--- src/rtl/data_mem_initiator_if.sv ---
// Request/response handshake between the MEM stage and the initiator,
// and the initiator-side bus of the little-endian word memory.
interface data_mem_initiator_if #(
    parameter int ADDR_W = 32
);
    logic              req_valid;
    logic              req_ready;
    logic              req_write;
    logic [1:0]        req_size;
    logic              req_unsigned;
    logic [ADDR_W-1:0] req_addr;
    logic [31:0]       req_wdata;
    logic              resp_valid;
    logic [31:0]       resp_rdata;
    logic              resp_err;
    logic              stall;

    modport master (
        output req_valid, req_write, req_size, req_unsigned,
        output req_addr, req_wdata,
        input  req_ready, resp_valid, resp_rdata, resp_err, stall
    );

    modport slave (
        input  req_valid, req_write, req_size, req_unsigned,
        input  req_addr, req_wdata,
        output req_ready, resp_valid, resp_rdata, resp_err, stall
    );
endinterface

interface data_mem_bus_if #(
    parameter int ADDR_W = 32
);
    logic [ADDR_W-1:0] mem_addr;
    logic [31:0]       mem_wdata;
    logic              mem_read;
    logic              mem_write;
    logic [31:0]       mem_rdata;

    modport master (
        output mem_addr, mem_wdata, mem_read, mem_write,
        input  mem_rdata
    );

    modport slave (
        input  mem_addr, mem_wdata, mem_read, mem_write,
        output mem_rdata
    );
endinterface

--- src/rtl/data_mem_initiator.sv ---
// MEM-stage data memory initiator: byte/half/word loads and stores,
// sub-word stores done as read-modify-write on a word memory.
module data_mem_initiator #(
    parameter int ADDR_W = 32
) (
    input logic                  clk,
    input logic                  reset,
    data_mem_initiator_if.slave  req_if,
    data_mem_bus_if.master       mem_if
);

    localparam logic [2:0] S_IDLE  = 3'd0;
    localparam logic [2:0] S_READ  = 3'd1;
    localparam logic [2:0] S_SETUP = 3'd2;
    localparam logic [2:0] S_WRITE = 3'd3;
    localparam logic [2:0] S_DONE  = 3'd4;

    logic [2:0]        state_q, state_d;
    logic              write_q, write_d;
    logic [1:0]        size_q, size_d;
    logic              uns_q, uns_d;
    logic [1:0]        lane_q, lane_d;
    logic              err_q, err_d;
    logic [31:0]       word_q, word_d;
    logic [ADDR_W-1:0] addr_q, addr_d;
    logic [31:0]       wdata_q, wdata_d;
    logic              mem_write_q, mem_write_d;

    logic              req_err;
    logic [31:0]       load_val;

    function automatic logic [31:0] merge(
        input logic [31:0] word,
        input logic [31:0] data,
        input logic [1:0]  size,
        input logic [1:0]  lane
    );
        logic [31:0] r;
        r = word;
        if (size == 2'b00) begin
            r[{lane, 3'b000} +: 8] = data[7:0];
        end else begin
            r[{lane[1], 4'b0000} +: 16] = data[15:0];
        end
        return r;
    endfunction

    function automatic logic [31:0] extract(
        input logic [31:0] word,
        input logic [1:0]  size,
        input logic        uns,
        input logic [1:0]  lane
    );
        logic [7:0]  b;
        logic [15:0] h;
        logic [31:0] r;
        b = word[{lane, 3'b000} +: 8];
        h = word[{lane[1], 4'b0000} +: 16];
        unique case (size)
            2'b00:   r = {{24{b[7] & ~uns}}, b};
            2'b01:   r = {{16{h[15] & ~uns}}, h};
            default: r = word;
        endcase
        return r;
    endfunction

    always_comb begin
        unique case (req_if.req_size)
            2'b00:   req_err = 1'b0;
            2'b01:   req_err = req_if.req_addr[0];
            2'b10:   req_err = |req_if.req_addr[1:0];
            default: req_err = 1'b1;
        endcase
    end

    always_comb begin
        state_d = state_q;
        write_d = write_q;
        size_d  = size_q;
        uns_d   = uns_q;
        lane_d  = lane_q;
        err_d   = err_q;
        word_d  = word_q;
        addr_d  = addr_q;
        wdata_d = wdata_q;
        unique case (state_q)
            S_IDLE: begin
                if (req_if.req_valid) begin
                    write_d = req_if.req_write;
                    size_d  = req_if.req_size;
                    uns_d   = req_if.req_unsigned;
                    lane_d  = req_if.req_addr[1:0];
                    err_d   = req_err;
                    addr_d  = {req_if.req_addr[ADDR_W-1:2], 2'b00};
                    if (req_if.req_write && !req_err) begin
                        wdata_d = req_if.req_wdata;
                    end
                    if (req_err) begin
                        state_d = S_DONE;
                    end else if (req_if.req_write && req_if.req_size == 2'b10) begin
                        state_d = S_SETUP;
                    end else begin
                        state_d = S_READ;
                    end
                end
            end
            S_READ: begin
                word_d = mem_if.mem_rdata;
                // Sub-word stores fold the new lane(s) into the fetched word.
                if (write_q) begin
                    wdata_d = merge(mem_if.mem_rdata, wdata_q, size_q, lane_q);
                    state_d = S_SETUP;
                end else begin
                    state_d = S_DONE;
                end
            end
            S_SETUP: state_d = S_WRITE;
            S_WRITE: state_d = S_DONE;
            S_DONE:  state_d = S_IDLE;
            default: state_d = S_IDLE;
        endcase
        mem_write_d = (state_d == S_WRITE);
    end

    always_ff @(posedge clk) begin
        if (reset) begin
            state_q     <= S_IDLE;
            write_q     <= 1'b0;
            size_q      <= 2'b00;
            uns_q       <= 1'b0;
            lane_q      <= 2'b00;
            err_q       <= 1'b0;
            word_q      <= 32'h0;
            addr_q      <= '0;
            wdata_q     <= 32'h0;
            mem_write_q <= 1'b0;
        end else begin
            state_q     <= state_d;
            write_q     <= write_d;
            size_q      <= size_d;
            uns_q       <= uns_d;
            lane_q      <= lane_d;
            err_q       <= err_d;
            word_q      <= word_d;
            addr_q      <= addr_d;
            wdata_q     <= wdata_d;
            mem_write_q <= mem_write_d;
        end
    end

    assign load_val = extract(word_q, size_q, uns_q, lane_q);

    assign req_if.req_ready  = (state_q == S_IDLE);
    assign req_if.stall      = (state_q != S_IDLE);
    assign req_if.resp_valid = (state_q == S_DONE);
    assign req_if.resp_err   = (state_q == S_DONE) && err_q;
    assign req_if.resp_rdata =
        ((state_q == S_DONE) && !err_q && !write_q) ? load_val : 32'h0;

    assign mem_if.mem_addr  = addr_q;
    assign mem_if.mem_wdata = wdata_q;
    assign mem_if.mem_read  = (state_q == S_READ);
    assign mem_if.mem_write = mem_write_q;

endmodule

--- src/flat_wrapper.sv ---
// flat-port wrapper written by rule: the top's interface ports become plain ports
module data_mem_initiator_flat 
#(
    parameter int ADDR_W = 32
)
  (clk, reset, req_if_req_valid, req_if_req_write, req_if_req_size, req_if_req_unsigned, req_if_req_addr, req_if_req_wdata, req_if_req_ready, req_if_resp_valid, req_if_resp_rdata, req_if_resp_err, req_if_stall, mem_if_mem_addr, mem_if_mem_wdata, mem_if_mem_read, mem_if_mem_write, mem_if_mem_rdata);
  data_mem_initiator_if #(.ADDR_W(ADDR_W)) req_if_i ();
  data_mem_bus_if #(.ADDR_W(ADDR_W)) mem_if_i ();
  input logic clk;
  input logic reset;
  input wire logic [$bits(req_if_i.req_valid)-1:0] req_if_req_valid;
  input wire logic [$bits(req_if_i.req_write)-1:0] req_if_req_write;
  input wire logic [$bits(req_if_i.req_size)-1:0] req_if_req_size;
  input wire logic [$bits(req_if_i.req_unsigned)-1:0] req_if_req_unsigned;
  input wire logic [$bits(req_if_i.req_addr)-1:0] req_if_req_addr;
  input wire logic [$bits(req_if_i.req_wdata)-1:0] req_if_req_wdata;
  output wire logic [$bits(req_if_i.req_ready)-1:0] req_if_req_ready;
  output wire logic [$bits(req_if_i.resp_valid)-1:0] req_if_resp_valid;
  output wire logic [$bits(req_if_i.resp_rdata)-1:0] req_if_resp_rdata;
  output wire logic [$bits(req_if_i.resp_err)-1:0] req_if_resp_err;
  output wire logic [$bits(req_if_i.stall)-1:0] req_if_stall;
  output wire logic [$bits(mem_if_i.mem_addr)-1:0] mem_if_mem_addr;
  output wire logic [$bits(mem_if_i.mem_wdata)-1:0] mem_if_mem_wdata;
  output wire logic [$bits(mem_if_i.mem_read)-1:0] mem_if_mem_read;
  output wire logic [$bits(mem_if_i.mem_write)-1:0] mem_if_mem_write;
  input wire logic [$bits(mem_if_i.mem_rdata)-1:0] mem_if_mem_rdata;
  assign req_if_i.req_valid = req_if_req_valid;
  assign req_if_i.req_write = req_if_req_write;
  assign req_if_i.req_size = req_if_req_size;
  assign req_if_i.req_unsigned = req_if_req_unsigned;
  assign req_if_i.req_addr = req_if_req_addr;
  assign req_if_i.req_wdata = req_if_req_wdata;
  assign req_if_req_ready = req_if_i.req_ready;
  assign req_if_resp_valid = req_if_i.resp_valid;
  assign req_if_resp_rdata = req_if_i.resp_rdata;
  assign req_if_resp_err = req_if_i.resp_err;
  assign req_if_stall = req_if_i.stall;
  assign mem_if_mem_addr = mem_if_i.mem_addr;
  assign mem_if_mem_wdata = mem_if_i.mem_wdata;
  assign mem_if_mem_read = mem_if_i.mem_read;
  assign mem_if_mem_write = mem_if_i.mem_write;
  assign mem_if_i.mem_rdata = mem_if_mem_rdata;
  data_mem_initiator #(.ADDR_W(ADDR_W)) u_core (.clk(clk), .reset(reset), .req_if(req_if_i), .mem_if(mem_if_i));
endmodule
--- config.mk ---
export PLATFORM = asap7
export DESIGN_NAME = data_mem_initiator_flat
export DESIGN_NICKNAME = d
export VERILOG_FILES = /design/src/rtl/data_mem_initiator_if.sv /design/src/rtl/data_mem_initiator.sv /design/src/flat_wrapper.sv
export SDC_FILE = /design/constraint.sdc
export NUM_CORES = 1
export LEC_CHECK = 0
export BUFFER_PORTS_ARGS = -buffer_cell BUFx2_ASAP7_75t_R
export CAP_MARGIN = 20
export CORE_MARGIN = 1
export CORE_UTILIZATION = 45
export CORNER = BC
export DETAILED_ROUTE_END_ITERATION = 12
export HOLD_SLACK_MARGIN = 5.0
export PLACE_DENSITY = 0.72
export SLEW_MARGIN = 0
export SYNTH_ARGS = -nofsm -noshare
export SYNTH_HDL_FRONTEND = slang
export SYNTH_SLANG_ARGS = --single-unit
--- constraint.sdc ---
# times in ps, capacitances in fF
create_clock -name clk -period 280 [get_ports clk]
set_input_delay 42 -clock clk [delete_from_list [all_inputs] [get_ports clk]]
set_output_delay 42 -clock clk [all_outputs]
set_load 1 [all_outputs]
==> impl_metrics.toml, run 1 <==
[layout]
final_common_cell = "BUFx2"
diodes = 0
nets = 962
final_cell_mix = "194 x BUFx2, 106 x OA211x2, 103 x DFFHQNx1, 80 x INVx1, 78 x NAND2x1"
syn_to_final_growth_pct = 21.0
fin_util_pct = 55.7
drive_above_1_share_pct = 53.9

[routing]
via_per_inst = 7.29
wire_per_inst_um = 2.35
wl_m3_um = 995
dr_wl_m4_um = 324
routed.top_layer = "M5"
vias = 7029
drtAntennaViolNets = 0
drt_iter0_drc = 178
totalWireLength_um = 2260
m2_length_um = 850
drc = 0
dr.pass1.iters = 4

[sta]
finClkSkew_ps = 3.67
finalMaxSlewViolations = 0
max_slew_margin_pct = 63.6
min_period_over_period_pct = 98.1
rsz0062_at_grt = "yes"
setup_viol = 0
hold_violations = 0
whs_ps = 8.73
worst_pin_slew_ps = 116
fmax_mhz = 3640
layout_min_cycle_time_ps = 275

[cts]
clk_pin_slew_worst_paths_ps = 23
cts_buffers = 9
clock_sinks = 105
cts_root_buf = "BUFx4"
clock_tree.buffer_depth = 2
clock_latency_ps = 50
htree_levels = 3
cts_tree = "done"

[logic_synthesis]
synth_xor_area_share_pct = 0
ys_types = 31
synth-main-ff-cell = "DFFHQNx1"
async_reset_ff_share_pct = 0
synth_comb_area_leader = "compound AO/OA/AOI/OAI gates"
synthAdderAreaFrac_pct = 0
yosysWarnings = 1
netlist_area_um2 = 85.7
synth-seq-cells = 105
synth_simple_gate_area_share_pct = 18.3
synthCells = 689
avgSynthCellArea_um2 = 0.124
yosysSeqAreaShare_pct = 35.7
synth-compound-area-share_pct = 35.9

[setup_path]
cp.required_ps = 238
r2r-end = "u_core.mem_if.mem_wdata[6]"
ff2ff_path_depth = 7
r2r_slack_ps = 50
cp_cell_sequence = "OR2x2 > OA211x2 > AOI21x1 > OA211x2 > OA21x2 > BUFx3"
r2r_start = "u_core.state_q[0]"
crit_path_end_kind = "primary output"
critical-path-max-stage-delay_ps = 52
critPathMaxFanout = 8
crit_top_cell = "OA211x2"
arrival_ps = 233
startpoint_type = "flip-flop"
critPathSlowestCell = "DFFHQNx2"
critical_path_class = "flip-flop to primary output"

[global_route]
grt_usage_pct = 10.7
overflow = 0
grt_pass1_vias = 6357
grt_max_degree = 68
grt_pass1_wl_um = 3340

[pwr]
p_per_area_nw_per_um2 = 16300
ir_drop_uv = 4900
leakage_nw = 64.6
total_power_w = 0.00169

[flow_run]
maxCapViolCount = 0

[die]
io_pins = 205
die_x_um = 15.8
core_um2 = 186
dieArea_um2 = 250
die_h_um = 15.8
num_rows = 50
initial_core_util_pct = 46.1

[min_path]
hold_path_end = "u_core.mem_if.mem_wdata[5]"
min_path_type = "input port to flip-flop"
hold_depth = 3
hold_start = "req_if_req_wdata[5]"

[place]
portBuffers = 202
gp_congestion = 0.584
place_hpwl_um = 1720

[outcome]
status = "complete, no violations"
cell usage after synthesis, types with 3 or more instances:
cell      instances  share of area, %
AND4x1            3              0.36
OAI22x1          23               3.9
OR3x1             4              0.41
OR4x1             3              0.36
AND3x1            4              0.41
OA211x2         105                14
AO32x1            5              0.68
OAI21x1           4              0.54
INVx1            81               4.1
OA22x2            8               1.4
BUFx2            57               4.9
AND2x2           12               1.2
NAND2x1          78               8.0
DFFHQNx1        105                36
AO221x1           4              0.68
AO21x1           29               3.0
NOR2x1           30               3.1
OA21x2           52               6.2
AO22x1           11               1.7
AOI22x1           5              0.85
AOI211x1         12               2.5
OR2x2            42               4.3
cell families (layout without fill, tap and decap cells):
kind of cell | after synthesis | in the layout
AND/OR/NAND/NOR | 178 | 178
other | 1 | 2
AO/OA/AOI/OAI | 260 | 261
buffers and inverters | 145 | 318
flip-flops | 105 | 105
report_power, final:
part / switching [W] / leakage [nW] / internal (W)
registers: 0.0000573 / 17.1 / 0.000655
clock network: 0.000203 / 2.69 / 0.000279
logic: 0.000243 / 44.8 / 0.000249
total: 0.000503 / 64.6 / 0.00118
critical path: cells and delay by family, from the launching register on:
family          cells  cell delay (ps)
simple gates        1               21
flops               1               52
buf+inv             1               12
compound gates      4               95
sequential cells by signal, indices dropped and copies added (netlist names):
name and flops:
u_core.word_q 32, u_core.err_q 1, u_core.write_q 1, u_core.lane_q 2, u_core.uns_q 1, u_core.size_q 2, u_core.mem_if.mem_wdata 32, u_core.mem_if.mem_write 1
u_core.state_q 3, u_core.mem_if.mem_addr 30
how the worst max path moves through the flow:
stage	startpoint	endpoint	slack (ps)	cells after the start
floorplan	u_core.lane_q[1]	req_if_resp_rdata[20]	50	7
global placement	u_core.state_q[0]	u_core.mem_if.mem_wdata[23]	48	8
detailed placement	u_core.state_q[0]	u_core.mem_if.mem_wdata[17]	46	8
CTS	u_core.lane_q[0]	req_if_resp_rdata[4]	1	6
global route	u_core.lane_q[1]	req_if_resp_rdata[23]	-0.6	6
finish	u_core.lane_q[1]	req_if_resp_rdata[20]	5	6
area by class of cell:
class,count,area [um2]
Tie cell,2,0.0875
Clock inverter,1,0.321
Clock buffer,15,2.81
Tap cell,100,2.92
Sequential cell,105,30.6
Multi-Input combinational cell,439,46.6
Inverter,84,3.76
Fill cell,1045,82.3
Timing Repair Buffer,218,16.4
repair_timing:
action	in CTS	in global routing
setup endpoints to repair	31	31
hold buffers	0	0
pin swaps	0	7
cloned	1	0
resized for setup	2	14
setup buffers	0	1
stage by stage:
stage	cell area, um2	setup TNS (ps)	setup WS, ps	cells
floorplan	85.7	0	50.0	690
global placement	100	0	48.4	946
detailed placement	100	0	45.6	946
CTS	103	0	1.44	963
global route	104	-2.21	-0.564	964
finish	104	0	5.37	964
routing by layer:
layer  GRT usage [%]  up-vias
M7                 0        -
M6                 0        0
M5              3.12        0
M4              5.63      101
M3              19.8      535
M2              24.1     3662
M1                 -     2731
Note: power is estimated with default switching activity, not from simulation.
==> run 2, diff against run 1 <==
--- a/config.mk
+++ b/config.mk
@@ -5,14 +5,13 @@
 export SDC_FILE = /design/constraint.sdc
 export NUM_CORES = 1
 export LEC_CHECK = 0
-export BUFFER_PORTS_ARGS = -buffer_cell BUFx2_ASAP7_75t_R
 export CAP_MARGIN = 20
 export CORE_MARGIN = 1
 export CORE_UTILIZATION = 45
 export CORNER = BC
 export DETAILED_ROUTE_END_ITERATION = 12
+export DONT_BUFFER_PORTS = 1
 export HOLD_SLACK_MARGIN = 5.0
-export PLACE_DENSITY = 0.72
 export SLEW_MARGIN = 0
 export SYNTH_ARGS = -nofsm -noshare
 export SYNTH_HDL_FRONTEND = slang
==> run 2 against run 1 <==
Critical path depth fell by 1. Worst hold slack got worse by 0.64 ps. Worst setup slack gained 4.2 ps. Utilization decreased by 6.6 points. Sequential share of layout area increased by 4.0 points. Die area unchanged. Flip-flop and latch count is the same. Power shrank 14%. First-iteration DRC count rose by 16%. Clock skew up 0.27 ps. Combinational power shrank 15%. Fmax up 1.6%.
==> impl_metrics.toml, run 2 (synthesized netlist as in run 1, its figures left out) <==
[setup_path]
crit_path_end_kind = "primary output"
critPathMaxFanout = 16
critical-path-max-stage-delay_ps = 54
critPathSlowestCell = "DFFHQNx2"
crit_top_cell = "OA211x2"
cp.required_ps = 238
arrival_ps = 228
startpoint_type = "flip-flop"
critical_path_class = "flip-flop to primary output"
cp_cell_sequence = "OR2x2 > OA211x2 > AOI21x1 > OA211x2 > OA21x2"

[sta]
hold_violations = 0
worst_slack_ps = 9.61
min_period_over_period_pct = 96.6
setup_tns_ps = 0
layout_min_cycle_time_ps = 270
rsz0062_at_grt = "no"
setup_viol = 0
finalMaxSlewViolations = 0
max_slew_margin_pct = 56.9
worst_pin_slew_ps = 138
fmax_mhz = 3700
finClkSkew_ps = 3.94

[routing]
drc = 0
via_per_inst = 7.95
drt_iter0_drc = 207
drtAntennaViolNets = 0
dr.pass1.iters = 4
wire_per_inst_um = 2.82
totalWireLength_um = 2300
vias = 6473

[layout]
nets = 812
final_common_cell = "OA211x2"
fin_util_pct = 49.1
final_cell_mix = "105 x OA211x2, 103 x DFFHQNx1, 80 x INVx1, 78 x NAND2x1, 55 x BUFx2"
n_fill_cell = 1017
drive_above_1_share_pct = 43.6
syn_to_final_growth_pct = 6.55
diodes = 0

[cts]
cts_root_buf = "BUFx4"
clock_sinks = 105
htree_levels = 3
cts_buffers = 9
cts_tree = "done"
clock_latency_ps = 51
clk_pin_slew_worst_paths_ps = 25
clock_tree.buffer_depth = 2

[flow_run]
maxCapViolCount = 0

[global_route]
overflow = 0
m4_usage_pct = 4.93
m2_usage_pct = 23.0
grt.busiest_layer = "M2"
grtUsagem3_pct = 20.6
grt_pass1_vias = 5979
grt_usage_pct = 11.0
grt_pass1_wl_um = 3330
grt_max_degree = 63

[pwr]
ir_drop_uv = 3550
leakage_nw = 54.5
p_per_area_nw_per_um2 = 15900

[die]
io_pins = 205
dieArea_um2 = 250
initial_core_util_pct = 46.1
die_x_um = 15.8
core_um2 = 186
die_h_um = 15.8
num_rows = 50

[place]
place_hpwl_um = 1740
place_ws_ps = 32.5
portBuffers = 0
gp_congestion = 0.601

[min_path]
min_path_type = "input port to flip-flop"

[outcome]
status = "complete, no violations"
run 2: cell types whose count changed in the layout (fill, tap and decap cells not counted), sizes merged:
cell,delta
CKINVDC,+1
OA211,-1
INV,+4
BUF,-154
run 2: per-layer routing:
metal / wire [um] / up-vias
M7: 0 / -
M2: 808 / 3429
M4: 286 / 148
M3: 1020 / 464
M6: 0 / 2
M5: 182 / 2
M1: - / 2428
run 2: power by group:
part           switching [W]  internal, W  leakage [nW]
Combinational       0.000219     0.000197          36.2
Sequential         0.0000600     0.000655          17.1
Clock               0.000212     0.000104          1.24
Total               0.000491     0.000956          54.5
run 2: final timing paths:
| path | end | start | cells after the start | slack (ps) |
|---|---|---|---|---|
| max | req_if_resp_rdata[17] | u_core.lane_q[1] | 5 | 10 |
| min | u_core.word_q[0] | mem_if_mem_rdata[0] | 2 | 8 |
| max reg2reg | u_core.mem_if.mem_wdata[2] | u_core.state_q[0] | 9 | 52 |
| min reg2reg | u_core.state_q[2] | u_core.state_q[2] | 2 | 47 |
run 2: metrics by stage:
stage	std cells	area [um2]	total power [W]	hold slack, ps
finish	814	91.3	0.00145	8.09
global route	814	91.3	0.00149	5.09
CTS	802	90.4	0.00144	5.02
detailed placement	741	85.0	0.00113	40.9
global placement	741	85.0	0.00112	40.5
floorplan	690	85.7	0.00110	43.6
run 2: repair_timing:
item	in CTS	in global routing
hold endpoints to repair	50	11
hold buffers	44	11
gates resized for setup	2	1
pin swaps	0	0
endpoints found under the setup margin	31	23
setup buffers	1	1
run 2: layout make-up:
type	instances	area, um2	area share (%)
flip-flops and latches	105	30.6	33.6
multi-input cells	438	46.5	50.9
repair buffers	69	5.35	5.86
clock buffers	10	1.04	1.13
tie cells	2	0.0875	0.0958
well taps	100	2.92	3.19
clock inverters	6	1.02	1.12
inverters	84	3.76	4.12
run 2: critical path: cells and delay by family (launching register included):
kind            cells  cell delay [ps]
compound gates      4               99
flops               1               54
simple gates        1               22
==> run 3, diff against run 2 <==
--- a/config.mk
+++ b/config.mk
@@ -12,6 +12,7 @@
 export DETAILED_ROUTE_END_ITERATION = 12
 export DONT_BUFFER_PORTS = 1
 export HOLD_SLACK_MARGIN = 5.0
+export SETUP_SLACK_MARGIN = 5.0
 export SLEW_MARGIN = 0
 export SYNTH_ARGS = -nofsm -noshare
 export SYNTH_HDL_FRONTEND = slang
==> constraint.sdc (replaced) <==
# times in ps, capacitances in fF
create_clock -name clk -period 230 [get_ports clk]
set_input_delay 34.5 -clock clk [delete_from_list [all_inputs] [get_ports clk]]
set_output_delay 34.5 -clock clk [all_outputs]
set_load 1 [all_outputs]
==> run 3 against run 2 <==
The run now ends with setup timing unresolved. First-iteration DRC count up 7.2%. Worst setup slack got worse by 35 ps. Utilization increased by 5.1 points. Power grew 36%. Clock-buffer cell count up 4.
==> impl_metrics.toml, run 3 (synthesized netlist as in run 1, its figures left out) <==
[outcome]
status = "finished, violations left"
violations = "setup timing"

[setup_path]
crit_top_cell = "OA211x2"
startpoint_type = "flip-flop"
arrival_ps = 220
critical-path-max-stage-delay_ps = 52
crit_path_end_kind = "primary output"
critical_path_class = "flip-flop to primary output"
critPathMaxFanout = 8
critPathSlowestCell = "DFFHQNx2"
cp.required_ps = 196
cp_cell_sequence = "OR2x2 > OA211x2 > AOI21x1 > OA211x2 > OA21x2"
cp_num_buf_inv = 0
crit_family = "compound AO/OA/AOI/OAI gates"

[sta]
finalMaxSlewViolations = 0
worst_slack_ps = -24.9
max_slew_margin_pct = 70.1
worst_pin_slew_ps = 95.8
min_period_over_period_pct = 111
finClkSkew_ps = 4.20
hold_violations = 0
setup_viol = 31
rsz0062_at_grt = "yes"
layout_min_cycle_time_ps = 255
fmax_mhz = 3920

[layout]
ff_latch_area_um2 = 30.7
syn_to_final_growth_pct = 17.5
diodes = 0
fin_util_pct = 54.2
nets = 911
multi_input_area_um2 = 47.0
final_common_cell = "BUFx2"
layout.cells.non_filler = 913
final_cell_mix = "130 x BUFx2, 106 x OA211x2, 101 x DFFHQNx1, 78 x INVx1, 78 x NAND2x1"
n_fill_cell = 951
fin_area_um2 = 101
drive_above_1_share_pct = 52.0

[cts]
clk_pin_slew_worst_paths_ps = 23
cts_root_buf = "BUFx4"
htree_levels = 3
cts_tree = "done"
clock_sinks = 105
clock_tree.buffer_depth = 2
cts_buffers = 9
clock_latency_ps = 51

[global_route]
grt_usage_pct = 11.3
grt_pass1_wl_um = 3460
overflow = 0
grt_pass1_vias = 6533
grt_max_degree = 60

[die]
num_rows = 50
die_x_um = 15.8
io_pins = 205
die_h_um = 15.8
dieArea_um2 = 250
initial_core_util_pct = 46.1
core_um2 = 186

[min_path]
min_path_type = "input port to flip-flop"

[place]
dp.cells = 752
gp_congestion = 0.594
placed_area_um2 = 86.3
place_hpwl_um = 1770
portBuffers = 0

[routing]
drt_iter0_drc = 222
drtAntennaViolNets = 0
wire_per_inst_um = 2.59
dr.pass1.iters = 4
drc = 0
vias = 6920
totalWireLength_um = 2370
via_per_inst = 7.58

[pwr]
leakage_nw = 63.3
seqPwrFrac_pct = 44.1
power_switching_w = 0.000609
clkPwrFrac_pct = 26.2
comb_power_share_pct = 29.8
total_power_w = 0.00197
power.share.switching_pct = 31.0
internal_power_w = 0.00136
p_per_area_nw_per_um2 = 19600
ir_drop_uv = 5240

[flow_run]
maxCapViolCount = 0
==> run 3: worst register-to-register path: stages (launching register included) <==
cell and delay [ps]:
DFFHQNx1 42, BUFx3 15, BUFx3 12, INVx2 5
OR3x2 27, INVx4 9, OA21x2 18, AO21x1 19
BUFx3 23, OR2x2 23, OA211x2 20
==> run 3: worst paths after layout <==
| check | startpoint | endpoint | slack (ps) | depth (start not counted) |
|---|---|---|---|---|
| worst max-delay path | u_core.lane_q[1] | req_if_resp_rdata[22] | -25 | 5 |
| worst min-delay path | req_if_req_addr[0] | u_core.lane_q[0] | 9 | 2 |
| worst max register to register | u_core.state_q[0] | u_core.mem_if.mem_wdata[4] | 9 | 10 |
| worst min register to register | u_core.state_q[2] | u_core.state_q[2] | 48 | 2 |
==> run 3: repair_timing <==
action                                 CTS  global route
endpoints found under the hold margin   85             9
resized for setup                       17            13
setup buffers                            5             8
gates cloned                             3             0
pin swaps                               16             7
setup endpoints to repair               32            41
hold buffers                           121             9
==> run 3: metal layers <==
layer | routed length, um | GRT usage, %
M2 | 819 | 23.2
M3 | 1130 | 22.9
M4 | 278 | 4.72
M5 | 133 | 4.23
M6 | 0 | 0
M7 | 0 | 0
==> run 3: layout make-up <==
class / instances / area share (%)
inverters: 84 / 3.78
multi-input cells: 439 / 46.7
flip-flops and latches: 105 / 30.5
tie cells: 2 / 0.0869
well taps: 100 / 2.90
clock buffers: 14 / 2.24
repair buffers: 167 / 13.4
clock inverters: 2 / 0.420
==> run 3: power by group through the flow <==
stage | Clock, W | Combinational (W) | Sequential [W]
2_1_floorplan | 0 | 0.000458 | 0.000881
3_3_place_gp | 0 | 0.000488 | 0.000893
3_5_place_dp | 0 | 0.000493 | 0.000894
4_1_cts | 0.000518 | 0.000566 | 0.000867
5_1_grt | 0.000536 | 0.000611 | 0.000872
6_report | 0.000515 | 0.000586 | 0.000868
==> run 3: per-stage QoR <==
stage | worst slack, ps | hold slack (ps) | setup TNS (ps)
after floorplan | 7.48 | 42.2 | 0
after global placement | 14.2 | 33.6 | 0
after detailed placement | 9.16 | 33.5 | 0
after CTS | -22.5 | 5.05 | -523
after global routing | -28.9 | 5.03 | -671
final | -24.9 | 8.80 | -510
